--- src/rtl/xmr_probe_capture.sv ---
// Change-driven capture of three probed nets into a first-word-fall-through FIFO.
// Each record is {timestamp, other, O, I}, taken when the sampled vector changes or right after (re)arming.
module xmr_probe_capture #(
  parameter int DEPTH    = 8,
  parameter int TS_WIDTH = 16
) (
  input  logic                      CLK,
  input  logic                      ASYNCRESETN,
  input  logic                      en,
  input  logic                      clear,
  input  logic                      I,
  input  logic                      O,
  input  logic                      other,
  output logic                      out_valid,
  input  logic                      out_ready,
  output logic [TS_WIDTH+2:0]       out_data,
  output logic [$clog2(DEPTH):0]    count,
  output logic                      overflow,
  output logic [7:0]                drop_count
);

  localparam int AW     = $clog2(DEPTH);
  localparam int DATA_W = TS_WIDTH + 3;

  localparam logic [TS_WIDTH-1:0] TS_ONE   = 1;
  localparam logic [AW-1:0]       PTR_ONE  = 1;
  localparam logic [AW:0]         CNT_ONE  = 1;
  localparam logic [AW:0]         CNT_FULL = (AW+1)'(DEPTH);

  function automatic logic [7:0] sat_inc8(input logic [7:0] v);
    return (v == 8'hFF) ? v : v + 8'd1;
  endfunction

  logic [TS_WIDTH-1:0] ts_p0;
  logic [2:0]          prev_p0;
  logic                armed_p0;
  logic [AW-1:0]       wr_ptr;
  logic [AW-1:0]       rd_ptr;
  logic [DATA_W-1:0]   last_data;
  logic [DATA_W-1:0]   mem [DEPTH];

  logic [2:0] s;
  logic       ev;
  logic       pop;
  logic       full;
  logic       push;
  logic       drop_ev;

  always_comb begin
    s       = {other, O, I};
    ev      = en & (armed_p0 | (s != prev_p0));
    pop     = out_valid & out_ready;
    full    = (count == CNT_FULL);
    push    = ev & (~full | pop) & ~clear;
    drop_ev = ev & full & ~pop & ~clear;
  end

  // Head is driven from registered state only; when empty the last shown head is held.
  assign out_valid = (count != '0);
  assign out_data  = out_valid ? mem[rd_ptr] : last_data;

  // Storage carries no reset: only entries between rd_ptr and wr_ptr are ever shown.
  always_ff @(posedge CLK) begin
    if (push) begin
      mem[wr_ptr] <= {ts_p0, s};
    end
  end

  always_ff @(posedge CLK or negedge ASYNCRESETN) begin
    if (!ASYNCRESETN) begin
      ts_p0      <= '0;
      prev_p0    <= '0;
      armed_p0   <= 1'b1;
      wr_ptr     <= '0;
      rd_ptr     <= '0;
      count      <= '0;
      overflow   <= 1'b0;
      drop_count <= '0;
      last_data  <= '0;
    end else begin
      ts_p0     <= ts_p0 + TS_ONE;
      armed_p0  <= clear | ~en;
      last_data <= out_data;
      if (en) begin
        prev_p0 <= s;
      end
      if (clear) begin
        wr_ptr     <= '0;
        rd_ptr     <= '0;
        count      <= '0;
        overflow   <= 1'b0;
        drop_count <= '0;
      end else begin
        if (push) begin
          wr_ptr <= wr_ptr + PTR_ONE;
        end
        if (pop) begin
          rd_ptr <= rd_ptr + PTR_ONE;
        end
        if (push && !pop) begin
          count <= count + CNT_ONE;
        end else if (pop && !push) begin
          count <= count - CNT_ONE;
        end
        if (drop_ev) begin
          overflow   <= 1'b1;
          drop_count <= sat_inc8(drop_count);
        end
      end
    end
  end

endmodule

--- config.mk ---
export PLATFORM = asap7
export DESIGN_NAME = xmr_probe_capture
export DESIGN_NICKNAME = d
export VERILOG_FILES = /design/src/rtl/xmr_probe_capture.sv
export SDC_FILE = /design/constraint.sdc
export NUM_CORES = 1
export LEC_CHECK = 0
export ABC_AREA = 1
export BUFFER_PORTS_ARGS = -buffer_cell BUFx4_ASAP7_75t_R
export CAP_MARGIN = 25
export CELL_PAD_IN_SITES_DETAIL_PLACEMENT = 0
export CELL_PAD_IN_SITES_GLOBAL_PLACEMENT = 1
export CORE_MARGIN = 0.5
export CORE_UTILIZATION = 54
export CORNER = BC
export CTS_CLUSTER_SIZE = 8
export DETAILED_ROUTE_END_ITERATION = 7
export PLACE_DENSITY = 0.9
export SYNTH_ARGS = -nofsm -noshare
export SYNTH_HDL_FRONTEND = slang
export SYNTH_SLANG_ARGS = --single-unit
--- constraint.sdc ---
# times in ps, capacitances in fF
create_clock -name CLK -period 590 [get_ports CLK]
set_input_delay 0 -clock CLK [delete_from_list [all_inputs] [get_ports CLK]]
set_output_delay 0 -clock CLK [all_outputs]
set_load 2 [all_outputs]
==> impl_metrics.env, run 1 <==
export IMPL_start_kind="register"
export IMPL_path_class="reg -> out"
export IMPL_finalNetCount=1106
export IMPL_netlist_instances=999
export IMPL_regToRegEndpoint="ts_p0[11]"
export IMPL_sw_frac_of_total_pct=29.42
export IMPL_cts_setup_buffers=0
export IMPL_core_area_um2=254.6
export IMPL_synth_common_cells="AO21x1 (163), DFFHQNx1 (152), OA21x2 (103), NAND2x1 (97), INVx1 (94)"
export IMPL_placedCellCount=1148
export IMPL_wl_per_cell_um=2.145
export IMPL_row_count=59
export IMPL_die_area_um2=290.8
export IMPL_fin_setup_tns_ps=0
export IMPL_ys_ff_latch=210
export IMPL_grt_max_degree=59
export IMPL_netlist_top_cells_area="DFFHQNx1 (32%), DFFASRHQNx1 (16%), AO21x1 (10%)"
export IMPL_worstSetupEndpointType="primary output"
export IMPL_path_clk_slew_ps=12
export IMPL_yosys_warnings=1
export IMPL_ant_nets=0
export IMPL_setup_viol=0
export IMPL_p_sw_uw=529.8
export IMPL_cellLeakagePower_uw=0.08997
export IMPL_yosysTopAreaCellShare_pct=31.85
export IMPL_maxCapViolations=0
export IMPL_stdcell_count=1236
export IMPL_power_share_clock_pct=27.0
export IMPL_synth_most_common_cell="AO21x1"
export IMPL_tritoncts="done"
export IMPL_worstPathRequired_ps=590
export IMPL_status="complete, but fails checks"
export IMPL_htreeDepth=1
export IMPL_holdBufCountCts=32
export IMPL_dr_pass1_iters=4
export IMPL_slew_headroom_pct=31.14
export IMPL_async_flop_share_pct=27.62
export IMPL_fin_crit_sh_pct=65.07
export IMPL_yosys_area_top_type="DFFHQNx1"
export IMPL_initial_core_util_pct=54.66
export IMPL_clk_path_buf_depth=3
export IMPL_wl_m4_um=223
export IMPL_route_detailed_drc=0
export IMPL_rsz0062_at_grt="false"
export IMPL_gp_congestion=0.5341
export IMPL_r2r_setup_slack_ps=282
export IMPL_area_growth_pct=10.64
export IMPL_die_h_um=17.05
export IMPL_die_x_um=17.05
export IMPL_ctsRootBufferMaster="BUFx4"
export IMPL_drt_iter0_drc=179
export IMPL_period_minus_slack_ps=383.9
export IMPL_insertedDiodeCount=0
export IMPL_grt_usage_pct=11.19
export IMPL_p_comb_share_pct=32.7
export IMPL_grt_pass1_vias=8111
export IMPL_ys_flop_type="DFFHQNx1"
export IMPL_hpwl_mm=1.541
export IMPL_postCtsResizedCells=0
export IMPL_ir_drop_mv=4.392
export IMPL_timing_hold_ws_ps=-1.650
export IMPL_m2_length_mm=1.095
export IMPL_grt_first_pass_wirelength_mm=4.159
export IMPL_p_seq_share_pct=40.3
export IMPL_internal_power_uw=1271
export IMPL_max_freq_ghz=2.605
export IMPL_worst_slew_pin_slew_ps=220.3
export IMPL_seq_area_frac_synth_pct=47.65
export IMPL_cp_max_fo=22
export IMPL_avgSynthCellArea_um2=0.1393
export IMPL_routed_wirelength_mm=2.651
export IMPL_cts_buffers=30
export IMPL_powerDensity_nw_per_um2=11690
export IMPL_io_buffers=40
export IMPL_grt_overflow=0
export IMPL_ios=41
export IMPL_slew_violations=0
export IMPL_synth_cell_types=33
export IMPL_detail_route_vias_per_cell=7.348
export IMPL_vias=9082
export IMPL_hold_viol=3
export IMPL_clock_skew_ps=6.052
export IMPL_arrival_ps=384
export IMPL_cts_sinks=210
export IMPL_wl_m3_mm=1.288
export IMPL_failed_checks="negative hold slack"
export IMPL_min_path_type="in -> async"
export IMPL_timing_rr_start="ts_p0[0]"
export IMPL_layout_drive_gt1_share_pct=27.10
export IMPL_syn_cell_area_um2=139.2
export IMPL_clk_latency_ps=75
export IMPL_rr_worst_depth=7
[worst max-delay path by stage]
stage,startpoint,end,slack (ps),cells after the start
3_3_place_gp,count[0],mem[4][1],284,6
5_1_grt,rd_ptr[1],out_data[11],191,7
4_1_cts,rd_ptr[1],out_data[11],205,7
6_report,rd_ptr[1],out_data[11],206,7
3_5_place_dp,count[0],mem[4][2],280,6
2_1_floorplan,count[0],count[2],321,10
[registers in the layout, indices dropped and copies added, names as in the netlist]
register and count:
mem 152, wr_ptr 3, count 4, ts_p0 16
rd_ptr 3, drop_count 8, overflow 1, prev_p0 3
armed_p0 1, last_data 19
[area by class of cell]
| class | count | area [um^2] |
|---|---|---|
| multi-input cells | 623 | 62.90 |
| repair buffers | 79 | 7.523 |
| clock inverters | 1 | 0.1021 |
| well taps | 118 | 3.441 |
| fillers | 1381 | 100.6 |
| inverters | 95 | 4.170 |
| flip-flops and latches | 210 | 66.31 |
| clock buffers | 52 | 6.998 |
| tie cells | 58 | 2.537 |
[cell usage in the layout, fill, tap and decap left out, drive strengths merged]
cell type and n:
BUF 131, NOR2 76, OR4 1, NOR3 3, AO221 16, XNOR2 2, DFFHQN 152, OAI21 37
FA 1, TIEHI 58, AND4 1, DFFASRHQN 58, AND2 11, OA211 22, OA21 103, AO21 169
NAND3 2, AO22 2, OAI22 17, XOR2 16, NAND2 105, AOI21 19, INV 96, AND3 20
[stage by stage]
| stage | util [%] | power (uW) | hold slack, ps | area [um^2] | setup WS, ps |
|---|---|---|---|---|---|
| global route | 60.47 | 1847 | 0.5686 | 154.0 | 191.2 |
| finish | 60.47 | 1801 | -1.650 | 154.0 | 206.1 |
| global placement | 56.47 | 1317 | 18.21 | 143.8 | 283.6 |
| detailed placement | 56.47 | 1319 | 18.35 | 143.8 | 280.3 |
| floorplan | - | 1178 | -25.79 | 141.7 | 320.9 |
| CTS | 60.18 | 1803 | 1.221 | 153.2 | 205.3 |
[kinds of logic after synthesis]
kind of cell | Yosys count | synth area share [%]
AO/OA/AOI/OAI | 385 | 28.42
buffers and inverters | 165 | 7.124
XOR/XNOR | 18 | 2.074
other | 1 | 0.03143
flip-flops | 210 | 47.65
AND/OR/NAND/NOR | 219 | 14.55
adder cells (fa/ha/maj) | 1 | 0.1467
[critical path, cell delays in order, from the launching register on]
cell         delay (ps)
DFFASRHQNx1          55
NOR2x1               55
INVx1                89
OA21x2               34
OA211x2              21
AOI21x1               7
AO21x1               23
BUFx4                21
[layer usage]
layer | global-route usage (%) | part of all wire [%] | vias to the layer above
M6 | 0 | 0 | 0
M3 | 22.38 | 49 | 458
M4 | 2.139 | 8.4 | 62
M5 | 1.856 | 1.7 | 0
M1 | - | - | 3473
M7 | 0 | 0 | -
M2 | 28.40 | 41 | 5089
[power by group through the flow]
stage / Sequential [uW] / Combinational [uW] / Clock (uW)
6_report: 726 / 588 / 486
4_1_cts: 726 / 587 / 489
5_1_grt: 730 / 611 / 506
3_3_place_gp: 740 / 577 / 0
2_1_floorplan: 735 / 443 / 0
3_5_place_dp: 740 / 579 / 0
No activity file was read; power rests on OpenSTA's default activity.
==> run 2, diff against run 1 <==
CORE_UTILIZATION = 45   (was 54)
PLACE_DENSITY = 0.8   (was 0.9)
clock period = 330 ps   (was 590 ps; I/O delays follow)
==> run 2 against run 1 <==
The run now ends clean. Core utilization is 9.3 points lower. Final cell count is 1.9% higher. Via count is 0.73% lower. Critical path type unchanged. Largest cell class unchanged. Highest routed layer unchanged.
==> impl_metrics.env, run 2 (synthesized netlist as in run 1, its figures left out) <==
export IMPL_status="complete, no violations"
export IMPL_die_area_um2=345.4
export IMPL_route_detailed_drc=0
export IMPL_clk_path_buf_depth=3
export IMPL_reg_top3="mem x152, last_data x19, ts_p0 x16"
export IMPL_regToRegEndpoint="mem[3][11]"
export IMPL_grt_max_degree=59
export IMPL_grt_first_pass_wirelength_mm=4.282
export IMPL_arrival_ps=315
export IMPL_timing_rr_start="count[1]"
export IMPL_clk_latency_ps=75
export IMPL_area_growth_pct=11.26
export IMPL_rsz0062_at_grt="false"
export IMPL_initial_core_util_pct=46.03
export IMPL_min_to="armed_p0"
export IMPL_cts_sinks=210
export IMPL_powerDensity_nw_per_um2=20450
export IMPL_cts_setup_buffers=0
export IMPL_use_m2_pct=23.62
export IMPL_r2r_setup_slack_ps=59
export IMPL_hpwl_mm=1.657
export IMPL_start_kind="register"
export IMPL_final_cell_mix="AO21x1 (163), DFFHQNx1 (152), OA21x2 (103)"
export IMPL_htreeDepth=1
export IMPL_wl_m4_um=216
export IMPL_slew_headroom_pct=24.75
export IMPL_wl_m3_mm=1.315
export IMPL_vias=9016
export IMPL_routed_wirelength_mm=2.723
export IMPL_fill_cells=1588
export IMPL_min_path_type="in -> reg"
export IMPL_slew_violations=0
export IMPL_m4_usage_pct=1.701
export IMPL_core_area_um2=302.3
export IMPL_path_clk_slew_ps=11
export IMPL_worstPathRequired_ps=330
export IMPL_tritoncts="done"
export IMPL_final_common_cell="AO21x1"
export IMPL_cts_buffers=30
export IMPL_layout_drive_gt1_share_pct=28.21
export IMPL_dr_pass1_iters=4
export IMPL_io_buffers=40
export IMPL_cp_max_fo=40
export IMPL_ios=41
export IMPL_grt_overflow=0
export IMPL_max_freq_ghz=3.174
export IMPL_fin_setup_tns_ps=0
export IMPL_ant_nets=0
export IMPL_ff_latch_area_um2=66.31
export IMPL_m2_length_mm=1.118
export IMPL_worst_slew_pin_slew_ps=240.8
export IMPL_detail_route_vias_per_cell=7.161
export IMPL_grtUsagem3_pct=19.87
export IMPL_setup_viol=0
export IMPL_die_x_um=18.59
export IMPL_multiInputGateArea_um2=62.90
export IMPL_path_class="reg -> out"
export IMPL_hold_start="en"
export IMPL_die_h_um=18.59
export IMPL_ir_drop_mv=4.982
export IMPL_power_uw=3167
export IMPL_hold_viol=0
export IMPL_gp_congestion=0.5486
export IMPL_clock_skew_ps=6.298
export IMPL_cellLeakagePower_uw=0.09062
export IMPL_largest_register="mem"
export IMPL_finalNetCount=1122
export IMPL_fin_crit_sh_pct=95.47
export IMPL_wl_per_cell_um=2.163
export IMPL_period_minus_slack_ps=315.0
export IMPL_worstSetupEndpointType="primary output"
export IMPL_drt_iter0_drc=200
export IMPL_globalRoute_busiestLayer="M2"
export IMPL_rr_worst_depth=6
export IMPL_grt_usage_pct=9.692
export IMPL_insertedDiodeCount=0
export IMPL_largest_reg_flops=152
export IMPL_row_count=64
export IMPL_whs_path_depth=7
export IMPL_grt_pass1_vias=8297
export IMPL_ctsRootBufferMaster="BUFx4"
export IMPL_maxCapViolations=0
## run 2: cell count changes in the layout (fill, tap and decap cells not counted)
cell,previous run,this run
BUFx12,1,0
BUFx12f,2,0
BUFx2,53,52
BUFx24,1,0
BUFx3,4,18
BUFx4f,0,2
BUFx6f,0,1
BUFx8,27,28
INVx1,94,91
INVx2,1,3
INVx3,0,1
## run 2: how the worst max path moves through the flow
stage	startpoint	to	slack, ps	depth (start not counted)
2_1_floorplan	count[0]	count[2]	61	10
3_3_place_gp	count[0]	out_data[2]	57	7
3_5_place_dp	count[0]	out_data[1]	54	7
4_1_cts	rd_ptr[0]	out_data[13]	8	8
5_1_grt	rd_ptr[0]	out_data[13]	2	8
6_report	rd_ptr[0]	out_data[16]	15	8
## run 2: worst max-delay path, cell delays in order, from the launching register on
cell	delay (ps)
DFFASRHQNx1	45
BUFx4f	36
NOR2x1	21
INVx2	22
BUFx3	26
OA21x2	18
OA211x2	28
OAI22x1	12
BUFx4	25
## run 2: area by class of cell
type                       instances  share of cell area, %
tap                              128                  2.411
clock buffer                      49                  4.209
tie                               58                  1.638
timing repair buffer              95                  5.499
sequential                       210                  42.82
clock inverter                     1                0.06591
multi-input combinational        623                  40.62
inverter                          95                  2.731
## run 2: layer usage
metal / share of wire (%) / up-vias
M7: 0 / -
M3: 48 / 457
M1: - / 3502
M2: 41 / 4981
M4: 7.9 / 76
M5: 2.6 / 0
M6: 0 / 0
## run 2: through the flow
step	hold WS, ps	cell area [um^2]	util (%)	std cells	setup slack, ps
detailed placement	18.80	145.6	48.17	1175	54.07
global placement	18.55	145.6	48.17	1175	56.84
finish	4.261	154.8	51.22	1259	14.96
floorplan	-25.79	141.7	-	1056	60.90
global route	0.3829	154.8	51.22	1259	1.535
CTS	0.9255	154.7	51.18	1258	8.097
## run 2: report_power, final
| part | internal [uW] | switching (uW) | leakage, uW |
|---|---|---|---|
| Combinational | 557 | 484 | 0.0572 |
| Sequential | 1190 | 109 | 0.0281 |
| Clock | 477 | 351 | 0.00535 |
| Total | 2220 | 944 | 0.0906 |
## run 2: timing repair
action | CTS | global route
setup endpoints to repair | 18 | 10
pin swaps | 0 | 0
endpoints found under the hold margin | 105 | 2
resized for setup | 5 | 3
hold buffers | 33 | 1
==> run 3, diff against run 2 <==
CELL_PAD_IN_SITES_DETAIL_PLACEMENT = unset   (was 0)
CELL_PAD_IN_SITES_GLOBAL_PLACEMENT = unset   (was 1)
CORE_UTILIZATION = 54   (was 45)
PLACE_DENSITY = 0.79   (was 0.8)
==> run 3 against run 2 <==
Sequential power barely moved. First-iteration DRC count rose by 6.0%. Highest routed layer unchanged. Final cell count fell by 1.2%.
==> impl_metrics.env, run 3 (synthesized netlist as in run 1, its figures left out) <==
export IMPL_status="complete, no violations"
export IMPL_worstSetupEndpointType="primary output"
export IMPL_globalRoute_busiestLayer="M2"
export IMPL_routed_wirelength_mm=2.562
export IMPL_largest_register="mem"
export IMPL_critical_path_top_delay_family="buffers and inverters"
export IMPL_wl_per_cell_um=2.059
export IMPL_worst_slew_pin_slew_ps=226.0
export IMPL_row_count=59
export IMPL_slowest_stage="BUFx3"
export IMPL_arrival_ps=314
export IMPL_postPlaceCellArea_um2=144.9
export IMPL_die_x_um=17.05
export IMPL_clk_latency_ps=76
export IMPL_cts_buffers=30
export IMPL_setup_viol=0
export IMPL_cp_max_fo=40
export IMPL_route_detailed_drc=0
export IMPL_slew_headroom_pct=29.39
export IMPL_clk_path_buf_depth=3
export IMPL_power_uw=3169
export IMPL_path_clk_slew_ps=11
export IMPL_rsz0062_at_grt="false"
export IMPL_io_buffers=40
export IMPL_reg_top3="mem x152, last_data x19, ts_p0 x16"
export IMPL_worstPathRequired_ps=330
export IMPL_slew_violations=0
export IMPL_path_class="reg -> out"
export IMPL_detail_route_vias_per_cell=7.372
export IMPL_grtUsagem3_pct=22.11
export IMPL_tritoncts="done"
export IMPL_crit_chain="BUFx3, NOR2x1, INVx2, OA21x2, OA211x2, AOI21x1, AO21x1, BUFx4"
export IMPL_start_kind="register"
export IMPL_maxCapViolations=0
export IMPL_final_cell_mix="AO21x1 (163), DFFHQNx1 (152), OA21x2 (103)"
export IMPL_fin_setup_tns_ps=0
export IMPL_rr_worst_depth=6
export IMPL_fill_cells=1320
export IMPL_cellLeakagePower_uw=0.08963
export IMPL_m4_usage_pct=1.810
export IMPL_powerDensity_nw_per_um2=20580
export IMPL_insertedDiodeCount=0
export IMPL_fin_crit_sh_pct=95.20
export IMPL_cp_buffers_inverters=3
export IMPL_final_cell_area_um2=154.0
export IMPL_hold_viol=0
export IMPL_drt_iter0_drc=212
export IMPL_final_common_cell="AO21x1"
export IMPL_period_minus_slack_ps=314.2
export IMPL_layout_drive_gt1_share_pct=27.80
export IMPL_critPathMaxStageDelay_ps=43
export IMPL_vias=9171
export IMPL_area_growth_pct=10.64
export IMPL_grt_overflow=0
export IMPL_dr_pass1_iters=4
export IMPL_htreeDepth=1
export IMPL_die_h_um=17.05
export IMPL_initial_core_util_pct=54.66
export IMPL_ir_drop_mv=9.006
export IMPL_clock_skew_ps=7.069
export IMPL_grt_max_degree=59
export IMPL_max_freq_ghz=3.183
export IMPL_finalNetCount=1116
export IMPL_r2r_setup_slack_ps=47
export IMPL_ios=41
export IMPL_regToRegEndpoint="mem[2][11]"
export IMPL_core_area_um2=254.6
export IMPL_hpwl_mm=1.556
export IMPL_die_area_um2=290.8
export IMPL_grt_pass1_vias=8411
export IMPL_gp_congestion=0.5501
export IMPL_min_path_type="in -> async"
export IMPL_grt_first_pass_wirelength_mm=4.080
export IMPL_timing_rr_start="count[0]"
export IMPL_cts_sinks=210
export IMPL_grt_usage_pct=10.80
export IMPL_ctsRootBufferMaster="BUFx4"
export IMPL_ant_nets=0
export IMPL_largest_reg_flops=152
export IMPL_use_m2_pct=27.11
## run 3: worst reg2reg max path: stages (launching register included)
cell and delay [ps]:
DFFASRHQNx1 53, AND3x1 30, AO21x1 20, NOR2x2 14, AND2x4 29, NAND2x2 62, OA21x2 64
## run 3: how the worst max path moves through the flow
| stage | from | end | slack (ps) | depth (start not counted) |
|---|---|---|---|---|
| after CTS | rd_ptr[0] | out_data[4] | 14 | 8 |
| after global placement | count[1] | mem[2][1] | 66 | 6 |
| after floorplan | count[0] | count[2] | 61 | 10 |
| after global routing | rd_ptr[0] | out_data[4] | 5 | 8 |
| after detailed placement | count[0] | mem[3][0] | 61 | 7 |
| final | rd_ptr[0] | out_data[4] | 16 | 8 |
## run 3: area by class of cell
type	count	area, um^2	share of cell area [%]
Tap cell	118	3.441	2.235
Timing Repair Buffer	89	7.902	5.132
Clock inverter	1	0.1021	0.06628
Tie cell	58	2.537	1.648
Clock buffer	50	6.590	4.280
Inverter	95	4.199	2.727
Sequential cell	210	66.31	43.06
Multi-Input combinational cell	623	62.90	40.85
## run 3: layer usage
metal	vias to the layer above	wire, um	share of wire (%)
M7	-	0	0
M6	0	0	0
M5	0	51	2.0
M4	66	235	9.2
M3	509	1260	49
M2	5105	1014	40
M1	3491	-	-
## run 3: report_power, final
group          switching [uW]  leakage, uW  internal [uW]
registers                 109       0.0281           1190
logic                     483       0.0562            558
clock network             349      0.00540            481
total                     941       0.0896           2230
## run 3: metrics by stage
| step | instances | utilization [%] | worst slack, ps | hold WS, ps |
|---|---|---|---|---|
| global route | 1244 | 60.47 | 5.013 | 1.353 |
| global placement | 1161 | 56.92 | 66.16 | 18.46 |
| finish | 1244 | 60.47 | 15.84 | 0.2613 |
| detailed placement | 1161 | 56.92 | 60.84 | 18.56 |
| floorplan | 1056 | - | 60.90 | -25.79 |
| CTS | 1244 | 60.47 | 14.17 | 2.107 |
## run 3: what timing repair did
action | CTS | global route
resized for setup | 2 | 0
endpoints found under the setup margin | 3 | 0
hold endpoints to repair | 105 | 0
hold buffers | 32 | 0
setup buffers | 0 | 0
